**config.mk**
```make
export PLATFORM = asap7
export DESIGN_NAME = mem_port_arbiter
export DESIGN_NICKNAME = d
export VERILOG_FILES = /design/src/rtl/mem_arb_pkg.sv /design/src/rtl/arb_perf_counters.sv /design/src/rtl/mem_port_arbiter.sv
export SDC_FILE = /design/constraint.sdc
export NUM_CORES = 1
export LEC_CHECK = 0
export ABC_AREA = 1
export ABC_CLOCK_PERIOD_IN_PS = 300
export BUFFER_PORTS_ARGS = -buffer_cell BUFx4_ASAP7_75t_R
export CAP_MARGIN = 15
export CORE_MARGIN = 1
export CORE_UTILIZATION = 45
export CORNER = TC
export CTS_CLUSTER_DIAMETER = 5
export DETAILED_ROUTE_END_ITERATION = 10
export PLACE_DENSITY = 0.78
export SLEW_MARGIN = 20
export SYNTH_ARGS = -nofsm -noshare
export SYNTH_HDL_FRONTEND = slang
export SYNTH_SLANG_ARGS = --single-unit
```
**constraint.sdc**
```tcl
# times in ps, capacitances in fF
create_clock -name clk -period 300 [get_ports clk]
set_clock_uncertainty 10 [all_clocks]
set_input_delay 90 -clock clk [delete_from_list [all_inputs] [get_ports clk]]
set_output_delay 90 -clock clk [all_outputs]
set_load 2 [all_outputs]
```
**src/rtl/mem_arb_pkg.sv**
```systemverilog
// ============================================================================
// Module   : mem_arb_pkg
// Brief    : Shared types for the unified memory port arbiter
// Revision : 1.0 - initial release
// ============================================================================
`default_nettype none

package mem_arb_pkg;

  // Default byte-enable width for the 32-bit configuration
  localparam int BE_W = 32 / 8;

  // Transaction sequencer states
  typedef enum logic [1:0] {
    IDLE = 2'd0,
    REQ  = 2'd1,
    WAIT = 2'd2,
    RESP = 2'd3
  } arb_state_t;

  // Which requester owns the current transaction
  typedef enum logic {
    OWN_IF = 1'b0,
    OWN_D  = 1'b1
  } owner_t;

endpackage

`default_nettype wire

```
**src/rtl/arb_perf_counters.sv**
```systemverilog
// ============================================================================
// Module   : arb_perf_counters
// Brief    : Three wrapping 32-bit event counters (fetch grants, data grants,
//            stall cycles). Only instantiated when ARB_PERF_CNT_EN is defined.
// Revision : 1.0 - initial release
// ============================================================================
`default_nettype none

module arb_perf_counters (
  input  logic        clk,
  input  logic        rst,
  input  logic        inc_if,
  input  logic        inc_d,
  input  logic        inc_stall,
  output logic [31:0] perf_if_grants,
  output logic [31:0] perf_d_grants,
  output logic [31:0] perf_stall_cycles
);

  logic [31:0] if_cnt_q, if_cnt_d;
  logic [31:0] d_cnt_q, d_cnt_d;
  logic [31:0] stall_cnt_q, stall_cnt_d;

  // Next counter values; wrap naturally on overflow
  always_comb begin
    if_cnt_d    = if_cnt_q + {31'd0, inc_if};
    d_cnt_d     = d_cnt_q + {31'd0, inc_d};
    stall_cnt_d = stall_cnt_q + {31'd0, inc_stall};
  end

  // Counter registers, cleared by reset
  always_ff @(posedge clk) begin
    if (rst) begin
      if_cnt_q    <= '0;
      d_cnt_q     <= '0;
      stall_cnt_q <= '0;
    end else begin
      if_cnt_q    <= if_cnt_d;
      d_cnt_q     <= d_cnt_d;
      stall_cnt_q <= stall_cnt_d;
    end
  end

  assign perf_if_grants    = if_cnt_q;
  assign perf_d_grants     = d_cnt_q;
  assign perf_stall_cycles = stall_cnt_q;

endmodule

`default_nettype wire

```
**src/rtl/mem_port_arbiter.sv**
```systemverilog
// ============================================================================
// Module   : mem_port_arbiter
// Brief    : Shares one memory port between instruction fetch and MEM-stage
//            data accesses, one outstanding transaction at a time. Data has
//            priority, except that fetch is forced after MAX_D_STREAK
//            consecutive data grants while fetch waits.
//            Optional macro ARB_PERF_CNT_EN adds grant/stall perf counters.
// Revision : 1.0 - initial release
// ============================================================================
`default_nettype none

module mem_port_arbiter
  import mem_arb_pkg::*;
#(
  parameter int ADDR_W       = 32,
  parameter int DATA_W       = 32,
  parameter int MAX_D_STREAK = 4
) (
`ifdef ARB_PERF_CNT_EN
  output logic [31:0]         perf_if_grants,
  output logic [31:0]         perf_d_grants,
  output logic [31:0]         perf_stall_cycles,
`endif
  input  logic                clk,
  input  logic                rst,
  input  logic                if_req,
  input  logic [ADDR_W-1:0]   if_addr,
  input  logic                if_flush,
  output logic [DATA_W-1:0]   if_rdata,
  output logic                if_done,
  input  logic                d_req,
  input  logic                d_we,
  input  logic [DATA_W/8-1:0] d_be,
  input  logic [ADDR_W-1:0]   d_addr,
  input  logic [DATA_W-1:0]   d_wdata,
  output logic [DATA_W-1:0]   d_rdata,
  output logic                d_done,
  output logic                mem_req,
  output logic                mem_we,
  output logic [DATA_W/8-1:0] mem_be,
  output logic [ADDR_W-1:0]   mem_addr,
  output logic [DATA_W-1:0]   mem_wdata,
  input  logic                mem_ready,
  input  logic                mem_rvalid,
  input  logic [DATA_W-1:0]   mem_rdata,
  output logic                stall_fetch,
  output logic                stall_mem
);

  localparam int               SW         = $clog2(MAX_D_STREAK + 1);
  localparam logic [SW-1:0]    STREAK_MAX = SW'(MAX_D_STREAK);

  arb_state_t              state_q, state_d;
  owner_t                  owner_q, owner_d;
  logic                    kill_q, kill_d;
  logic [SW-1:0]           streak_q, streak_d;
  logic                    mem_req_q, mem_req_d;
  logic                    mem_we_q, mem_we_d;
  logic [DATA_W/8-1:0]     mem_be_q, mem_be_d;
  logic [ADDR_W-1:0]       mem_addr_q, mem_addr_d;
  logic [DATA_W-1:0]       mem_wdata_q, mem_wdata_d;
  logic                    if_done_q, if_done_d;
  logic                    d_done_q, d_done_d;
  logic [DATA_W-1:0]       if_rdata_q, if_rdata_d;
  logic [DATA_W-1:0]       d_rdata_q, d_rdata_d;

  logic                    fetch_ok;
  logic                    force_if;
  logic                    grant_d;
  logic                    grant_if;
  logic                    kill_now;
  logic                    deliver;

  // Arbitration: data first, unless the streak limit forces a fetch grant.
  // A flush in IDLE removes fetch from contention for that cycle.
  assign fetch_ok = if_req & ~if_flush;
  assign force_if = fetch_ok & (streak_q == STREAK_MAX);
  assign grant_d  = (state_q == IDLE) & d_req & ~force_if;
  assign grant_if = (state_q == IDLE) & fetch_ok & ~grant_d;

  // The owner has abandoned the transaction (flush or dropped request)
  assign kill_now = (owner_q == OWN_IF) ? (if_flush | ~if_req) : ~d_req;
  assign deliver  = (state_q == WAIT) & mem_rvalid & ~kill_q & ~kill_now;

  // State register plus all datapath flops
  always_ff @(posedge clk) begin
    if (rst) begin
      state_q     <= IDLE;
      owner_q     <= OWN_IF;
      kill_q      <= 1'b0;
      streak_q    <= '0;
      mem_req_q   <= 1'b0;
      mem_we_q    <= 1'b0;
      mem_be_q    <= '0;
      mem_addr_q  <= '0;
      mem_wdata_q <= '0;
      if_done_q   <= 1'b0;
      d_done_q    <= 1'b0;
      if_rdata_q  <= '0;
      d_rdata_q   <= '0;
    end else begin
      state_q     <= state_d;
      owner_q     <= owner_d;
      kill_q      <= kill_d;
      streak_q    <= streak_d;
      mem_req_q   <= mem_req_d;
      mem_we_q    <= mem_we_d;
      mem_be_q    <= mem_be_d;
      mem_addr_q  <= mem_addr_d;
      mem_wdata_q <= mem_wdata_d;
      if_done_q   <= if_done_d;
      d_done_q    <= d_done_d;
      if_rdata_q  <= if_rdata_d;
      d_rdata_q   <= d_rdata_d;
    end
  end

  // Next-state logic of the transaction sequencer
  always_comb begin
    state_d = state_q;
    case (state_q)
      IDLE:    if (grant_if | grant_d) state_d = REQ;
      REQ:     if (mem_ready)          state_d = WAIT;
      WAIT:    if (mem_rvalid)         state_d = RESP;
      RESP:                            state_d = IDLE;
      default:                         state_d = IDLE;
    endcase
  end

  // Grant latching, kill tracking, streak counting and response capture
  always_comb begin
    owner_d     = owner_q;
    kill_d      = kill_q;
    streak_d    = streak_q;
    mem_req_d   = mem_req_q;
    mem_we_d    = mem_we_q;
    mem_be_d    = mem_be_q;
    mem_addr_d  = mem_addr_q;
    mem_wdata_d = mem_wdata_q;
    if_done_d   = 1'b0;
    d_done_d    = 1'b0;
    if_rdata_d  = if_rdata_q;
    d_rdata_d   = d_rdata_q;

    if (grant_d) begin
      owner_d     = OWN_D;
      kill_d      = 1'b0;
      mem_req_d   = 1'b1;
      mem_we_d    = d_we;
      mem_be_d    = d_be;
      mem_addr_d  = d_addr;
      mem_wdata_d = d_wdata;
      if (if_req && (streak_q != STREAK_MAX)) streak_d = streak_q + 1'b1;
    end else if (grant_if) begin
      owner_d     = OWN_IF;
      kill_d      = 1'b0;
      mem_req_d   = 1'b1;
      mem_we_d    = 1'b0;
      mem_be_d    = '1;
      mem_addr_d  = if_addr;
      mem_wdata_d = '0;
      streak_d    = '0;
    end

    if ((state_q == REQ) && mem_ready) mem_req_d = 1'b0;

    // Once abandoned, a transaction drains without a completion pulse
    if (((state_q == REQ) || (state_q == WAIT)) && kill_now) kill_d = 1'b1;

    if (deliver) begin
      if (owner_q == OWN_IF) begin
        if_done_d  = 1'b1;
        if_rdata_d = mem_rdata;
      end else begin
        d_done_d = 1'b1;
        if (!mem_we_q) d_rdata_d = mem_rdata;
      end
    end

    // Streak only accumulates while fetch is actually waiting
    if (!if_req) streak_d = '0;
  end

  // Output drive; a flush during RESP still suppresses the fetch pulse
  assign if_done     = if_done_q & ~if_flush;
  assign d_done      = d_done_q;
  assign if_rdata    = if_rdata_q;
  assign d_rdata     = d_rdata_q;
  assign mem_req     = mem_req_q;
  assign mem_we      = mem_we_q;
  assign mem_be      = mem_be_q;
  assign mem_addr    = mem_addr_q;
  assign mem_wdata   = mem_wdata_q;
  assign stall_fetch = if_req & ~if_done & ~if_flush;
  assign stall_mem   = d_req & ~d_done;

`ifdef ARB_PERF_CNT_EN
  arb_perf_counters u_perf (
    .clk               (clk),
    .rst               (rst),
    .inc_if            (grant_if),
    .inc_d             (grant_d),
    .inc_stall         (stall_fetch | stall_mem),
    .perf_if_grants    (perf_if_grants),
    .perf_d_grants     (perf_d_grants),
    .perf_stall_cycles (perf_stall_cycles)
  );
`endif

endmodule

`default_nettype wire

```
# == Yosys cells after proc, flatten, opt, wreduce, memory -nomap -nowiden ==
# Cells that the tools add are included.
# classes
n_addsub,1
n_eq_ne,9
reduce_logical,14
mux,23
n_bitwise,27
# op_table
cell,n
32-bit 2-to-1 mux,4
1-bit AND,13
1-bit inverter,12
1-bit 2-to-1 mux,10
3-bit 2-to-1 mux,3
4-bit 2-to-1 mux,2
2-bit one-hot mux with 4 select lines,1
2-bit 2-to-1 mux,3
3-bit AND reduction,2
2-bit OR reduction,3
2-bit == test (second input constant),2
2-bit by 1-bit inequality test with 1-bit output (second input constant),2
2-bit inequality test (second input constant),2
2-bit AND reduction,2
3-bit by 1-bit adder with 3-bit output (second input constant),1
3-bit == test (second input constant),1
1-bit logical AND,3
3-bit inequality test (second input constant),1
3-bit nonzero test,1
2-bit by 1-bit == test with 1-bit output (second input constant),1
2-bit logical NOT,1
1-bit bitwise OR,2
2-bit nonzero test,1
1-bit logical OR,1
# word_totals
out_inout_bits,138
register_bits,143
input_bits,140
word_cells,87

# == Longest topological paths before layout ==
# Gate-level depths: netlist of the first run.
# logic_depth
ltp_word,10
depth_mapped,10
mapped_depth_nobuf,7

# == Worst setup path after synthesis of the first run ==
# Ideal clock, no wire load.
# synth_path
path_kind,input-to-reg
startpoint,in if_req
endpoint,"reg d_rdata_q[10], in the netlist d_rdata[10]"
required_ps,268.5
setup_ps,21.5
stages,8
t_arrival_ps,245.5
slack_ps,23.0
path_cell_list,INVx1 -> NOR2x1 -> OAI21x1 -> NOR2x2 -> INVx3 -> BUFx3 -> OAI21x1 -> AOI21x1
# synth_between
elab_chain_len,6
# synth_rtl
item,line_no,source
start: declaration,mem_port_arbiter.sv:26,"input logic if_req,"
1-bit inverter (no source line),-,
1-bit bitwise OR,mem_port_arbiter.sv:82,assign kill_now = (owner_q == OWN_IF) ? (if_flush | ~if_req) : ~d_req;
1-bit 2-to-1 mux,mem_port_arbiter.sv:82,
1-bit inverter,mem_port_arbiter.sv:83,assign deliver = (state_q == WAIT) & mem_rvalid & ~kill_q & ~kill_now;
1-bit AND,mem_port_arbiter.sv:83,
3-bit AND reduction (no source line),-,
end signal: assignment,mem_port_arbiter.sv:114,d_rdata_q <= d_rdata_d;
end: declaration,mem_port_arbiter.sv:65,"logic [DATA_W-1:0] d_rdata_q, d_rdata_d;"
# No other way between the ends.
# A chain may end at the register's enable or synchronous reset.

# == Final worst setup path of the first run ==
# layout_path
startpoint,reg state_q[0]
endpoint,"reg d_rdata_q[8], in the netlist d_rdata[8]"
# layout_between
elab_chain_len,5
# layout_rtl
item,line_no,source
start: declaration,mem_port_arbiter.sv:53,"arb_state_t state_q, state_d;"
start signal: assignment,mem_port_arbiter.sv:102,state_q <= state_d;
2-bit == test,mem_port_arbiter.sv:83,
1-bit AND (3 in series),mem_port_arbiter.sv:83,
3-bit AND reduction (no source line),-,
# No other way between the ends.

==> impl_metrics.sql, run 1 <==
INSERT INTO impl_metrics (metric_group, metric, value, unit) VALUES
('worst_setup_path', 'timing.critical_path.from_type', 'flop', ''),
('cts', 'cts_post_setup_buffers_inserted', '0', ''),
('layout', 'multi_input_area', '45.6', 'sq um'),
('place', 'place.detailed.instances', '1184', ''),
('synthesis', 'synth_area_leader_cell', 'DFFHQNx1', ''),
('timing', 'final.setup.tns', '0', 'ps'),
('routing', 'vias_per_cell', '6.35', ''),
('power_and_ir_drop', 'power.sequential.fraction', '35.7', '%'),
('power_and_ir_drop', 'power.share.combinational', '40.2', '%'),
('global_route', 'gr-usage-all-layers', '10.0', '%'),
('worst_setup_path', 'worst_ep_required_time', '363', 'ps'),
('routing', 'drcViolationCount', '0', ''),
('power_and_ir_drop', 'cellPowerDensity', '16200', 'nW/um^2'),
('synthesis', 'sequential_to_total_area_share_from_yosys_stat', '41.7', '%'),
('worst_setup_path', 'critical-path-top-cell-by-count', 'NAND3x1', ''),
('place', 'placement.io_buffers', '277', ''),
('routing', 'drt-wirelength-per-cell', '1.92', 'um'),
('timing', 'grt_setup_unrepaired', 'no', ''),
('cts', 'cts_made_buffers', '17', ''),
('cts', 'library_cell_used_as_clock_root_buffer', 'BUFx4', ''),
('layout', 'syn_to_final_growth', '38.7', '%'),
('synthesis', 'synthFlopType', 'DFFHQNx1', ''),
('layout', 'final_design_area_no_fill', '139', 'sq um'),
('synthesis', 'synth.avg_cell_area', '0.125', 'sq um'),
('global_route', 'grt_first_pass_wirelength', '3660', 'um'),
('worst_setup_path', 'minimum_setup_slack_among_reg_to_reg_paths', '3', 'ps'),
('cts', 'cts.path.max_buffers', '2', ''),
('power_and_ir_drop', 'ir_worst_vdd', '5.62', 'mV'),
('synthesis', 'ys_types', '23', ''),
('synthesis', 'synthesis.area', '100', 'sq um'),
('global_route', 'grt_remaining_overflow', '0', ''),
('synthesis', 'synth_nets', '940', ''),
('worst_setup_path', 'rr_startpoint', 'state_q[0]', ''),
('die', 'die-width', '16.9', 'um'),
('synthesis', 'yosys.cell_count.top_type', 'INVx1', ''),
('synthesis', 'ys_top_cells_by_count', 'INVx1, DFFHQNx1, OAI21x1, AOI21x1, AO21x1', ''),
('synthesis', 'synth.top_cell.area_share', '41.7', '%'),
('timing', 'drv_slew', '0', ''),
('cts', 'ctsHtreeMaxLevel', '4', ''),
('worst_hold_path', 'worst_min_delay_path_endpoint', 'mem_wdata[8]', ''),
('worst_setup_path', 'timing.setup.critical_path_class', 'flop to flop', ''),
('worst_hold_path', 'min-delay-path-class', 'input pin to flop', ''),
('synthesis', 'postSynth.asyncResetShare', '0', '%'),
('layout', 'antennaDiodeCount', '0', ''),
('place', 'dpl.hpwl', '1870', 'um'),
('outcome', 'status', 'finished clean', ''),
('place', 'dp_slack', '-11.2', 'ps'),
('timing', 'max_slew.worst_pin.slew', '124', 'ps'),
('timing', 'final-setup-viol-count', '0', ''),
('worst_setup_path', 'crit_path_max_incr_delay', '79', 'ps'),
('synthesis', 'post_synth_main_area_contributors', 'DFFHQNx1, OAI21x1, AOI21x1, INVx1, AO21x1', ''),
('worst_setup_path', 'endpoint_kind', 'flop', ''),
('synthesis', 'post_synthesis_sequential_element_count', '143', ''),
('layout', 'fillers', '1107', ''),
('die', 'coreArea', '217', 'sq um'),
('worst_setup_path', 'worstPathMaxFanout', '32', ''),
('worst_setup_path', 'timing.reg2reg.worst_path_depth', '8', ''),
('die', 'start_util', '46.2', '%'),
('power_and_ir_drop', 'power.leakage', '138', 'nW'),
('die', 'num_rows', '54', ''),
('place', 'dpl-instance-area', '133', 'sq um'),
('routing', 'antenna_violating_nets_post_route', '0', ''),
('routing', 'drt_pre_antenna_iters', '4', ''),
('timing', 'max_slew_margin', '61.3', '%'),
('global_route', 'grt_pass1_vias', '7440', ''),
('power_and_ir_drop', 'p_sw', '782', 'uW'),
('synthesis', 'synthesis.yosys.warnings', '1', ''),
('power_and_ir_drop', 'power.switching_fraction', '34.7', '%'),
('worst_setup_path', 'crit_path_start', 'state_q[0]', ''),
('die', 'chipHeight', '16.9', 'um'),
('routing', 'dr_total_vias', '7715', '');
-- metal layers --
| layer | part of all wire, % | routed length [um] | up-vias | global-route usage [%] |
|---|---|---|---|---|
| M7 | 0 | 0 | - | 0 |
| M3 | 44 | 1020 | 519 | 18.4 |
| M1 | - | - | 3119 | - |
| M5 | 5.1 | 120 | 0 | 3.30 |
| M4 | 15 | 348 | 149 | 6.97 |
| M2 | 36 | 844 | 3928 | 20.9 |
| M6 | 0 | 0 | 0 | 0 |
-- worst max-delay path by stage --
stage	end	slack (ps)
after floorplan	d_rdata[10]	23
after global placement	d_rdata[5]	-9
after detailed placement	d_rdata[6]	-11
after CTS	stall_fetch	5
after global routing	stall_fetch	0.5
final	d_rdata[8]	3
-- state kept, by name, indices dropped and copies added (netlist names), 2 cells and up --
| signal | flops |
|---|---|
| state_q | 2 |
| mem_wdata | 32 |
| mem_be | 4 |
| d_rdata | 32 |
| streak_q | 3 |
| mem_addr | 32 |
| if_rdata | 32 |
-- kinds of logic after synthesis --
group / Yosys count / share of synthesized area [%]
AOI/OAI and AO/OA: 283 / 30.9
buffers and inverters: 239 / 12.7
DFF: 143 / 41.7
and+or+nand+nor: 133 / 14.4
xor gates and xnor gates: 2 / 0.321
-- cell type report --
| type | count | area share [%] |
|---|---|---|
| clock inverter | 10 | 0.809 |
| sequential | 143 | 30.1 |
| timing repair buffer | 331 | 25.1 |
| tap | 108 | 2.27 |
| inverter | 184 | 5.86 |
| clock buffer | 21 | 3.03 |
| multi-input combinational | 418 | 32.9 |
-- timing repair --
item,CTS,global route
endpoints found under the setup margin,0,10
hold endpoints to repair,0,0
resized for setup,0,1
-- cells in the final DEF (no fill, tap or decap), types with 3 or more instances in the layout --
| master | instances |
|---|---|
| NOR2x1 | 12 |
| OAI21x1 | 102 |
| NOR2x2 | 3 |
| AO21x1 | 67 |
| INVx3 | 7 |
| BUFx4 | 278 |
| NAND2x1 | 42 |
| INVx1 | 180 |
| AOI21x1 | 101 |
| BUFx6f | 29 |
| BUFx3 | 24 |
| OA21x2 | 10 |
| BUFx10 | 18 |
| NAND3x1 | 34 |
| DFFHQNx1 | 142 |
| AND3x1 | 36 |
-- per-stage QoR --
| stage | utilization [%] | total power, mW |
|---|---|---|
| after floorplan | - | 1.39 |
| after global placement | 61.6 | 1.73 |
| after detailed placement | 61.6 | 1.73 |
| after CTS | 64.1 | 2.27 |
| after global routing | 64.1 | 2.32 |
| final | 64.1 | 2.25 |
-- power groups by stage --
stage               Sequential (mW)  Clock [mW]  Combinational (mW)
floorplan                     0.813           0               0.581
global placement              0.822           0               0.907
detailed placement            0.823           0               0.910
CTS                           0.804       0.551               0.913
global route                  0.809       0.568               0.946
finish                        0.804       0.543               0.904
-- critical path: cells and delay by family, from the launching register on --
kind                   cells  cell delay (ps)
buffers and inverters      3               70
AOI/OAI and AO/OA          1               16
and+or+nand+nor            4               80
DFF                        1               79
Note: power is estimated with default switching activity, not from simulation.
==> run 2: changes to the inputs <==
--- a/config.mk
+++ b/config.mk
@@ -6,7 +6,7 @@
 export NUM_CORES = 1
 export LEC_CHECK = 0
 export ABC_AREA = 1
-export ABC_CLOCK_PERIOD_IN_PS = 300
+export ABC_CLOCK_PERIOD_IN_PS = 350
 export BUFFER_PORTS_ARGS = -buffer_cell BUFx4_ASAP7_75t_R
 export CAP_MARGIN = 15
 export CORE_MARGIN = 1
@@ -15,6 +15,7 @@
 export CTS_CLUSTER_DIAMETER = 5
 export DETAILED_ROUTE_END_ITERATION = 10
 export PLACE_DENSITY = 0.78
+export REMOVE_ABC_BUFFERS = 1
 export SLEW_MARGIN = 20
 export SYNTH_ARGS = -nofsm -noshare
 export SYNTH_HDL_FRONTEND = slang
==> constraint.sdc (replaced) <==
# times in ps, capacitances in fF
create_clock -name clk -period 350 [get_ports clk]
set_clock_uncertainty 10 [all_clocks]
set_input_delay 105 -clock clk [delete_from_list [all_inputs] [get_ports clk]]
set_output_delay 105 -clock clk [all_outputs]
set_load 2 [all_outputs]
==> impl_metrics.sql, run 2 (synthesis gave the netlist of run 1 again) <==
INSERT INTO impl_metrics (metric_group, metric, value, unit) VALUES
('power_and_ir_drop', 'internal_power', '1.26', 'mW'),
('worst_hold_path', 'worst_min_delay_path_endpoint', 'mem_wdata[20]', ''),
('cts', 'cts_post_setup_buffers_inserted', '0', ''),
('die', 'coreArea', '217', 'sq um'),
('die', 'num_rows', '54', ''),
('power_and_ir_drop', 'p_sw', '661', 'uW'),
('layout', 'share_of_the_core_filled_with_cells', '63.0', '%'),
('routing', 'drt-wirelength-per-cell', '1.93', 'um'),
('worst_setup_path', 'timing.critical_path.from_type', 'flop', ''),
('worst_setup_path', 'cp_slowest_cell', 'DFFHQNx1', ''),
('timing', 'max_slew_margin', '57.2', '%'),
('worst_setup_path', 'critical_path_arrival', '196', 'ps'),
('worst_hold_path', 'min-delay-path-class', 'input pin to flop', ''),
('layout', 'layout-drive-gt1-share', '33.4', '%'),
('timing', 'final.setup.tns', '0', 'ps'),
('power_and_ir_drop', 'power_frac_clock', '26.2', '%'),
('timing', 'final_min_period_over_clock_period', '88.8', '%'),
('timing', 'final_hold_viol_count', '0', ''),
('place', 'global_placement_routability_congestion', '0.569', ''),
('die', 'chipHeight', '16.9', 'um'),
('worst_setup_path', 'crit_path_max_incr_delay', '58', 'ps'),
('power_and_ir_drop', 'power.leakage', '134', 'nW'),
('global_route', 'grt_pass1_vias', '7397', ''),
('cts', 'cts.path.max_buffers', '2', ''),
('cts', 'clkLatencyLatePin', '85', 'ps'),
('power_and_ir_drop', 'cellPowerDensity', '14100', 'nW/um^2'),
('cts', 'ctsResizeCount', '0', ''),
('timing', 'final-setup-viol-count', '0', ''),
('global_route', 'pin_count_of_the_biggest_net_entering_global_routing', '57', ''),
('cts', 'cts_made_buffers', '17', ''),
('cts', 'library_cell_used_as_clock_root_buffer', 'BUFx4', ''),
('global_route', 'gr-usage-all-layers', '10.0', '%'),
('cts', 'cts_tree', 'built', ''),
('die', 'start_util', '46.2', '%'),
('cts', 'cts.hold.buffers_added', '0', ''),
('layout', 'final_design_area_no_fill', '136', 'sq um'),
('place', 'dpl-instance-area', '130', 'sq um'),
('die', 'design.portCount', '278', ''),
('timing', 'max_slew.worst_pin.slew', '137', 'ps'),
('timing', 'post-route-worst-setup-slack', '39.0', 'ps'),
('power_and_ir_drop', 'power.sequential.fraction', '35.8', '%'),
('worst_setup_path', 'timing.setup.critical_path_class', 'flop to primary output', ''),
('cts', 'ctsHtreeMaxLevel', '4', ''),
('timing', 'grt_setup_unrepaired', 'no', ''),
('routing', 'dr_total_vias', '7502', ''),
('layout', 'final_cell_mix', 'BUFx4, INVx1, DFFHQNx1, OAI21x1, AOI21x1', ''),
('layout', 'syn_to_final_growth', '36.3', '%'),
('global_route', 'grt_remaining_overflow', '0', ''),
('worst_setup_path', 'worstPathMaxFanout', '2', ''),
('place', 'placement.io_buffers', '277', ''),
('power_and_ir_drop', 'ir_worst_vdd', '4.54', 'mV'),
('layout', 'final_common_cell', 'BUFx4', ''),
('worst_setup_path', 'crit_chain', 'AND3x1 > BUFx4', ''),
('layout', 'antennaDiodeCount', '0', ''),
('worst_hold_path', 'hold_path.startpoint', 'd_wdata[20]', ''),
('power_and_ir_drop', 'power.share.combinational', '38.0', '%'),
('worst_setup_path', 'path_delay_family', 'flip-flops', ''),
('routing', 'detailed_route_wl', '2290', 'um'),
('cts', 'clk_pin_slew', '17', 'ps'),
('worst_setup_path', 'worst_ep_required_time', '235', 'ps'),
('routing', 'dr.first_iter.drc_count', '125', ''),
('worst_setup_path', 'endpoint_kind', 'primary output', ''),
('worst_hold_path', 'worstHoldPathCells', '2', ''),
('routing', 'drt_pre_antenna_iters', '3', ''),
('worst_setup_path', 'rr_startpoint', 'state_q[0]', ''),
('layout', 'nets', '1209', ''),
('global_route', 'grt_first_pass_wirelength', '3680', 'um'),
('place', 'dp_slack', '20.1', 'ps'),
('worst_setup_path', 'timing.reg2reg.worst_path_depth', '7', ''),
('cts', 'tritoncts_num_sinks', '143', ''),
('die', 'fp.dieArea', '286', 'sq um'),
('routing', 'vias_per_cell', '6.31', ''),
('worst_setup_path', 'worst-path-buf-inv', '1', ''),
('routing', 'drcViolationCount', '0', ''),
('power_and_ir_drop', 'power.switching_fraction', '34.4', '%'),
('outcome', 'status', 'finished clean', ''),
('worst_setup_path', 'minimum_setup_slack_among_reg_to_reg_paths', '62', 'ps'),
('routing', 'antenna_violating_nets_post_route', '0', ''),
('power_and_ir_drop', 'total_power', '1.92', 'mW'),
('place', 'dpl.hpwl', '1800', 'um'),
('worst_setup_path', 'regToRegEndpoint', 'mem_addr[3]', ''),
('job', 'drv.max_cap_violation_count', '0', ''),
('die', 'die-width', '16.9', 'um'),
('timing', 'drv_slew', '0', ''),
('timing', 'clock.fmax', '3.22', 'GHz'),
('timing', 'layout_min_cycle_time', '311', 'ps');
==> run 2: changes by cell type in the layout (fill, tap and decap cells not counted) <==
cell	change
BUFx24	+1
INVx3	-2
DFFHQNx2	-1
BUFx6f	-13
BUFx3	-14
BUFx10	+2
DFFHQNx1	+1
==> run 2: worst max-delay path by stage <==
stage          startpoint           end  slack [ps]  cells after the start
6_report        if_done_q   stall_fetch          39                      2
5_1_grt         if_done_q   stall_fetch          31                      2
4_1_cts         if_done_q   stall_fetch          39                      2
3_5_place_dp        d_req  mem_addr[29]          20                      8
3_3_place_gp        d_req  mem_addr[27]          22                      8
2_1_floorplan    if_flush  mem_wdata[0]        -285                      5
==> run 2: layout make-up <==
class | instances | area (sq um)
fillers | 1096 | 80.2
multi-input cells | 418 | 45.6
flip-flops and latches | 143 | 41.7
repair buffers | 305 | 31.9
inverters | 184 | 8.14
clock buffers | 23 | 4.84
well taps | 108 | 3.15
clock inverters | 8 | 0.977
==> run 2: routing by layer <==
layer	track usage, %	share of wire (%)	wire, um	vias to the layer above
M1	-	-	-	3067
M4	8.38	19	429	113
M2	21.5	36	822	3791
M3	17.3	41	947	529
M5	2.73	3.9	90	2
M6	0	0	0	0
M7	0	0	0	-
==> run 2: power groups by stage <==
stage	sequential (mW)	clock, mW	combinational (mW)
2_1_floorplan	0.699	0	0.468
3_3_place_gp	0.705	0	0.733
3_5_place_dp	0.706	0	0.735
4_1_cts	0.690	0.510	0.738
5_1_grt	0.694	0.525	0.768
6_report	0.689	0.505	0.731
==> run 2: worst register-to-register path, stage by stage (launching register included) <==
cell and delay (ps):
DFFHQNx1 82, NAND2x2 23, NOR2x2 19, OAI21x1 28, BUFx10 43, NAND2x1 39
OAI21x1 15, AOI21x1 14
==> run 2: metrics by stage <==
| stage | std cells | hold slack (ps) |
|---|---|---|
| floorplan | 745 | 41.6 |
| global placement | 1158 | 42.4 |
| detailed placement | 1158 | 43.1 |
| CTS | 1189 | 36.0 |
| global route | 1189 | 32.1 |
| finish | 1189 | 37.0 |
==> run 3: changes to the inputs <==
--- a/config.mk
+++ b/config.mk
@@ -10,11 +10,11 @@
 export BUFFER_PORTS_ARGS = -buffer_cell BUFx4_ASAP7_75t_R
 export CAP_MARGIN = 15
 export CORE_MARGIN = 1
-export CORE_UTILIZATION = 45
+export CORE_UTILIZATION = 56
 export CORNER = TC
 export CTS_CLUSTER_DIAMETER = 5
 export DETAILED_ROUTE_END_ITERATION = 10
-export PLACE_DENSITY = 0.78
+export PLACE_DENSITY = 0.92
 export REMOVE_ABC_BUFFERS = 1
 export SLEW_MARGIN = 20
 export SYNTH_ARGS = -nofsm -noshare
==> impl_metrics.sql, run 3 (synthesis gave the netlist of run 1 again) <==
INSERT INTO impl_metrics (metric_group, metric, value, unit) VALUES
('routing', 'vias_per_cell', '6.50', ''),
('layout', 'fillers', '765', ''),
('routing', 'drt-wirelength-per-cell', '1.97', 'um'),
('cts', 'tritoncts_num_sinks', '143', ''),
('timing', 'max_slew_margin', '54.8', '%'),
('worst_setup_path', 'rr_startpoint', 'state_q[0]', ''),
('worst_setup_path', 'minimum_setup_slack_among_reg_to_reg_paths', '60', 'ps'),
('worst_hold_path', 'worst_min_delay_path_endpoint', 'mem_wdata[10]', ''),
('worst_setup_path', 'critical_path_arrival', '196', 'ps'),
('place', 'placement.io_buffers', '277', ''),
('timing', 'clock.fmax', '3.21', 'GHz'),
('die', 'fp.dieArea', '236', 'sq um'),
('layout', 'syn_to_final_growth', '36.8', '%'),
('routing', 'antenna_violating_nets_post_route', '0', ''),
('cts', 'cts.hold.buffers_added', '0', ''),
('worst_hold_path', 'worstHoldPathCells', '2', ''),
('place', 'dpl.hpwl', '1810', 'um'),
('die', 'coreArea', '176', 'sq um'),
('cts', 'clk_pin_slew', '17', 'ps'),
('routing', 'drcViolationCount', '0', ''),
('worst_hold_path', 'hold_path.startpoint', 'd_wdata[10]', ''),
('layout', 'layout-drive-gt1-share', '33.3', '%'),
('worst_setup_path', 'worstPathMaxFanout', '2', ''),
('timing', 'final_min_period_over_clock_period', '88.9', '%'),
('worst_setup_path', 'crit_path_start', 'd_done', ''),
('job', 'drv.max_cap_violation_count', '0', ''),
('outcome', 'status', 'finished clean', ''),
('worst_hold_path', 'min-delay-path-class', 'input pin to flop', ''),
('power_and_ir_drop', 'total_power', '2.03', 'mW'),
('cts', 'cts.path.max_buffers', '2', ''),
('routing', 'dr.first_iter.drc_count', '86', ''),
('timing', 'post-route-worst-setup-slack', '38.7', 'ps'),
('cts', 'cts_post_setup_buffers_inserted', '0', ''),
('layout', 'final_common_cell', 'BUFx4', ''),
('timing', 'final-setup-viol-count', '0', ''),
('timing', 'drv_slew', '0', ''),
('global_route', 'grt_first_pass_wirelength', '3680', 'um'),
('timing', 'layout_min_cycle_time', '311', 'ps'),
('power_and_ir_drop', 'power.leakage', '136', 'nW'),
('layout', 'nets', '1207', ''),
('worst_setup_path', 'regToRegEndpoint', 'if_rdata[28]', ''),
('die', 'chipHeight', '15.4', 'um'),
('power_and_ir_drop', 'ir_worst_vdd', '6.31', 'mV'),
('cts', 'cts_tree', 'built', ''),
('layout', 'antennaDiodeCount', '0', ''),
('die', 'start_util', '56.7', '%'),
('global_route', 'pin_count_of_the_biggest_net_entering_global_routing', '45', ''),
('cts', 'library_cell_used_as_clock_root_buffer', 'BUFx4', ''),
('routing', 'detailed_route_wl', '2330', 'um'),
('worst_setup_path', 'timing.critical_path.from_type', 'flop', ''),
('layout', 'final_cell_mix', 'BUFx4, INVx1, DFFHQNx1, OAI21x1, AOI21x1', ''),
('die', 'num_rows', '49', ''),
('global_route', 'gr-usage-all-layers', '12.4', '%'),
('worst_setup_path', 'endpoint_kind', 'primary output', ''),
('routing', 'drt_pre_antenna_iters', '4', ''),
('cts', 'ctsHtreeMaxLevel', '4', ''),
('timing', 'final_hold_viol_count', '0', ''),
('timing', 'max_slew.worst_pin.slew', '145', 'ps'),
('die', 'die-width', '15.4', 'um'),
('worst_setup_path', 'timing.setup.critical_path_class', 'flop to primary output', ''),
('global_route', 'grt_pass1_vias', '7451', ''),
('routing', 'dr_total_vias', '7660', ''),
('global_route', 'grt_remaining_overflow', '0', ''),
('worst_setup_path', 'worst_ep_required_time', '235', 'ps'),
('power_and_ir_drop', 'cellPowerDensity', '14900', 'nW/um^2'),
('place', 'dp_slack', '21.3', 'ps'),
('cts', 'ctsResizeCount', '0', ''),
('cts', 'cts_made_buffers', '17', ''),
('worst_setup_path', 'timing.reg2reg.worst_path_depth', '8', ''),
('cts', 'clkLatencyLatePin', '83', 'ps'),
('place', 'global_placement_routability_congestion', '0.591', ''),
('timing', 'grt_setup_unrepaired', 'no', ''),
('die', 'design.portCount', '278', '');
[run 3: worst max path at each step]
stage / slack [ps] / cells after the start / endpoint
finish: 39 / 2 / stall_mem
global route: 30 / 2 / stall_mem
CTS: 36 / 2 / stall_mem
detailed placement: 21 / 8 / d_rdata[26]
global placement: 26 / 8 / mem_be[2]
floorplan: -285 / 5 / mem_wdata[0]
[run 3: report_power, final]
| group | leakage [nW] | internal [mW] | switching, mW |
|---|---|---|---|
| Combinational | 93.1 | 0.316 | 0.413 |
| Sequential | 31.8 | 0.642 | 0.0488 |
| Clock | 10.7 | 0.411 | 0.203 |
| Total | 136 | 1.37 | 0.665 |
[run 3: per-stage QoR]
| step | utilization (%) | cells | TNS, ps | cell area (sq um) | hold WS, ps |
|---|---|---|---|---|---|
| after floorplan | - | 745 | -26927 | 95.4 | 41.6 |
| after detailed placement | 73.5 | 1146 | 0 | 130 | 42.9 |
| final | 77.5 | 1178 | 0 | 137 | 39.2 |
| after global placement | 73.5 | 1146 | 0 | 130 | 42.6 |
| after CTS | 77.5 | 1178 | 0 | 137 | 37.5 |
| after global routing | 77.5 | 1178 | 0 | 137 | 33.9 |
[run 3: area by class of cell]
cell class	instances	area, sq um	share of cell area [%]
multi-input combinational	418	45.6	33.4
sequential	143	41.7	30.5
timing repair buffer	303	31.4	23.0
inverter	184	8.12	5.94
clock buffer	27	6.63	4.85
tap	98	2.86	2.09
clock inverter	5	0.437	0.320
[run 3: routing by layer]
metal | up-vias | global-route usage, % | wire length, um
M7 | - | 0 | 0
M4 | 118 | 9.00 | 403
M2 | 3921 | 24.9 | 772
M1 | 3064 | - | -
M5 | 2 | 4.41 | 113
M6 | 0 | 0 | 0
M3 | 555 | 22.8 | 1040
[run 3: critical path, cell delays in order (launching register included)]
cell	delay [ps]
DFFHQNx1	59
AND2x2	28
BUFx4	26
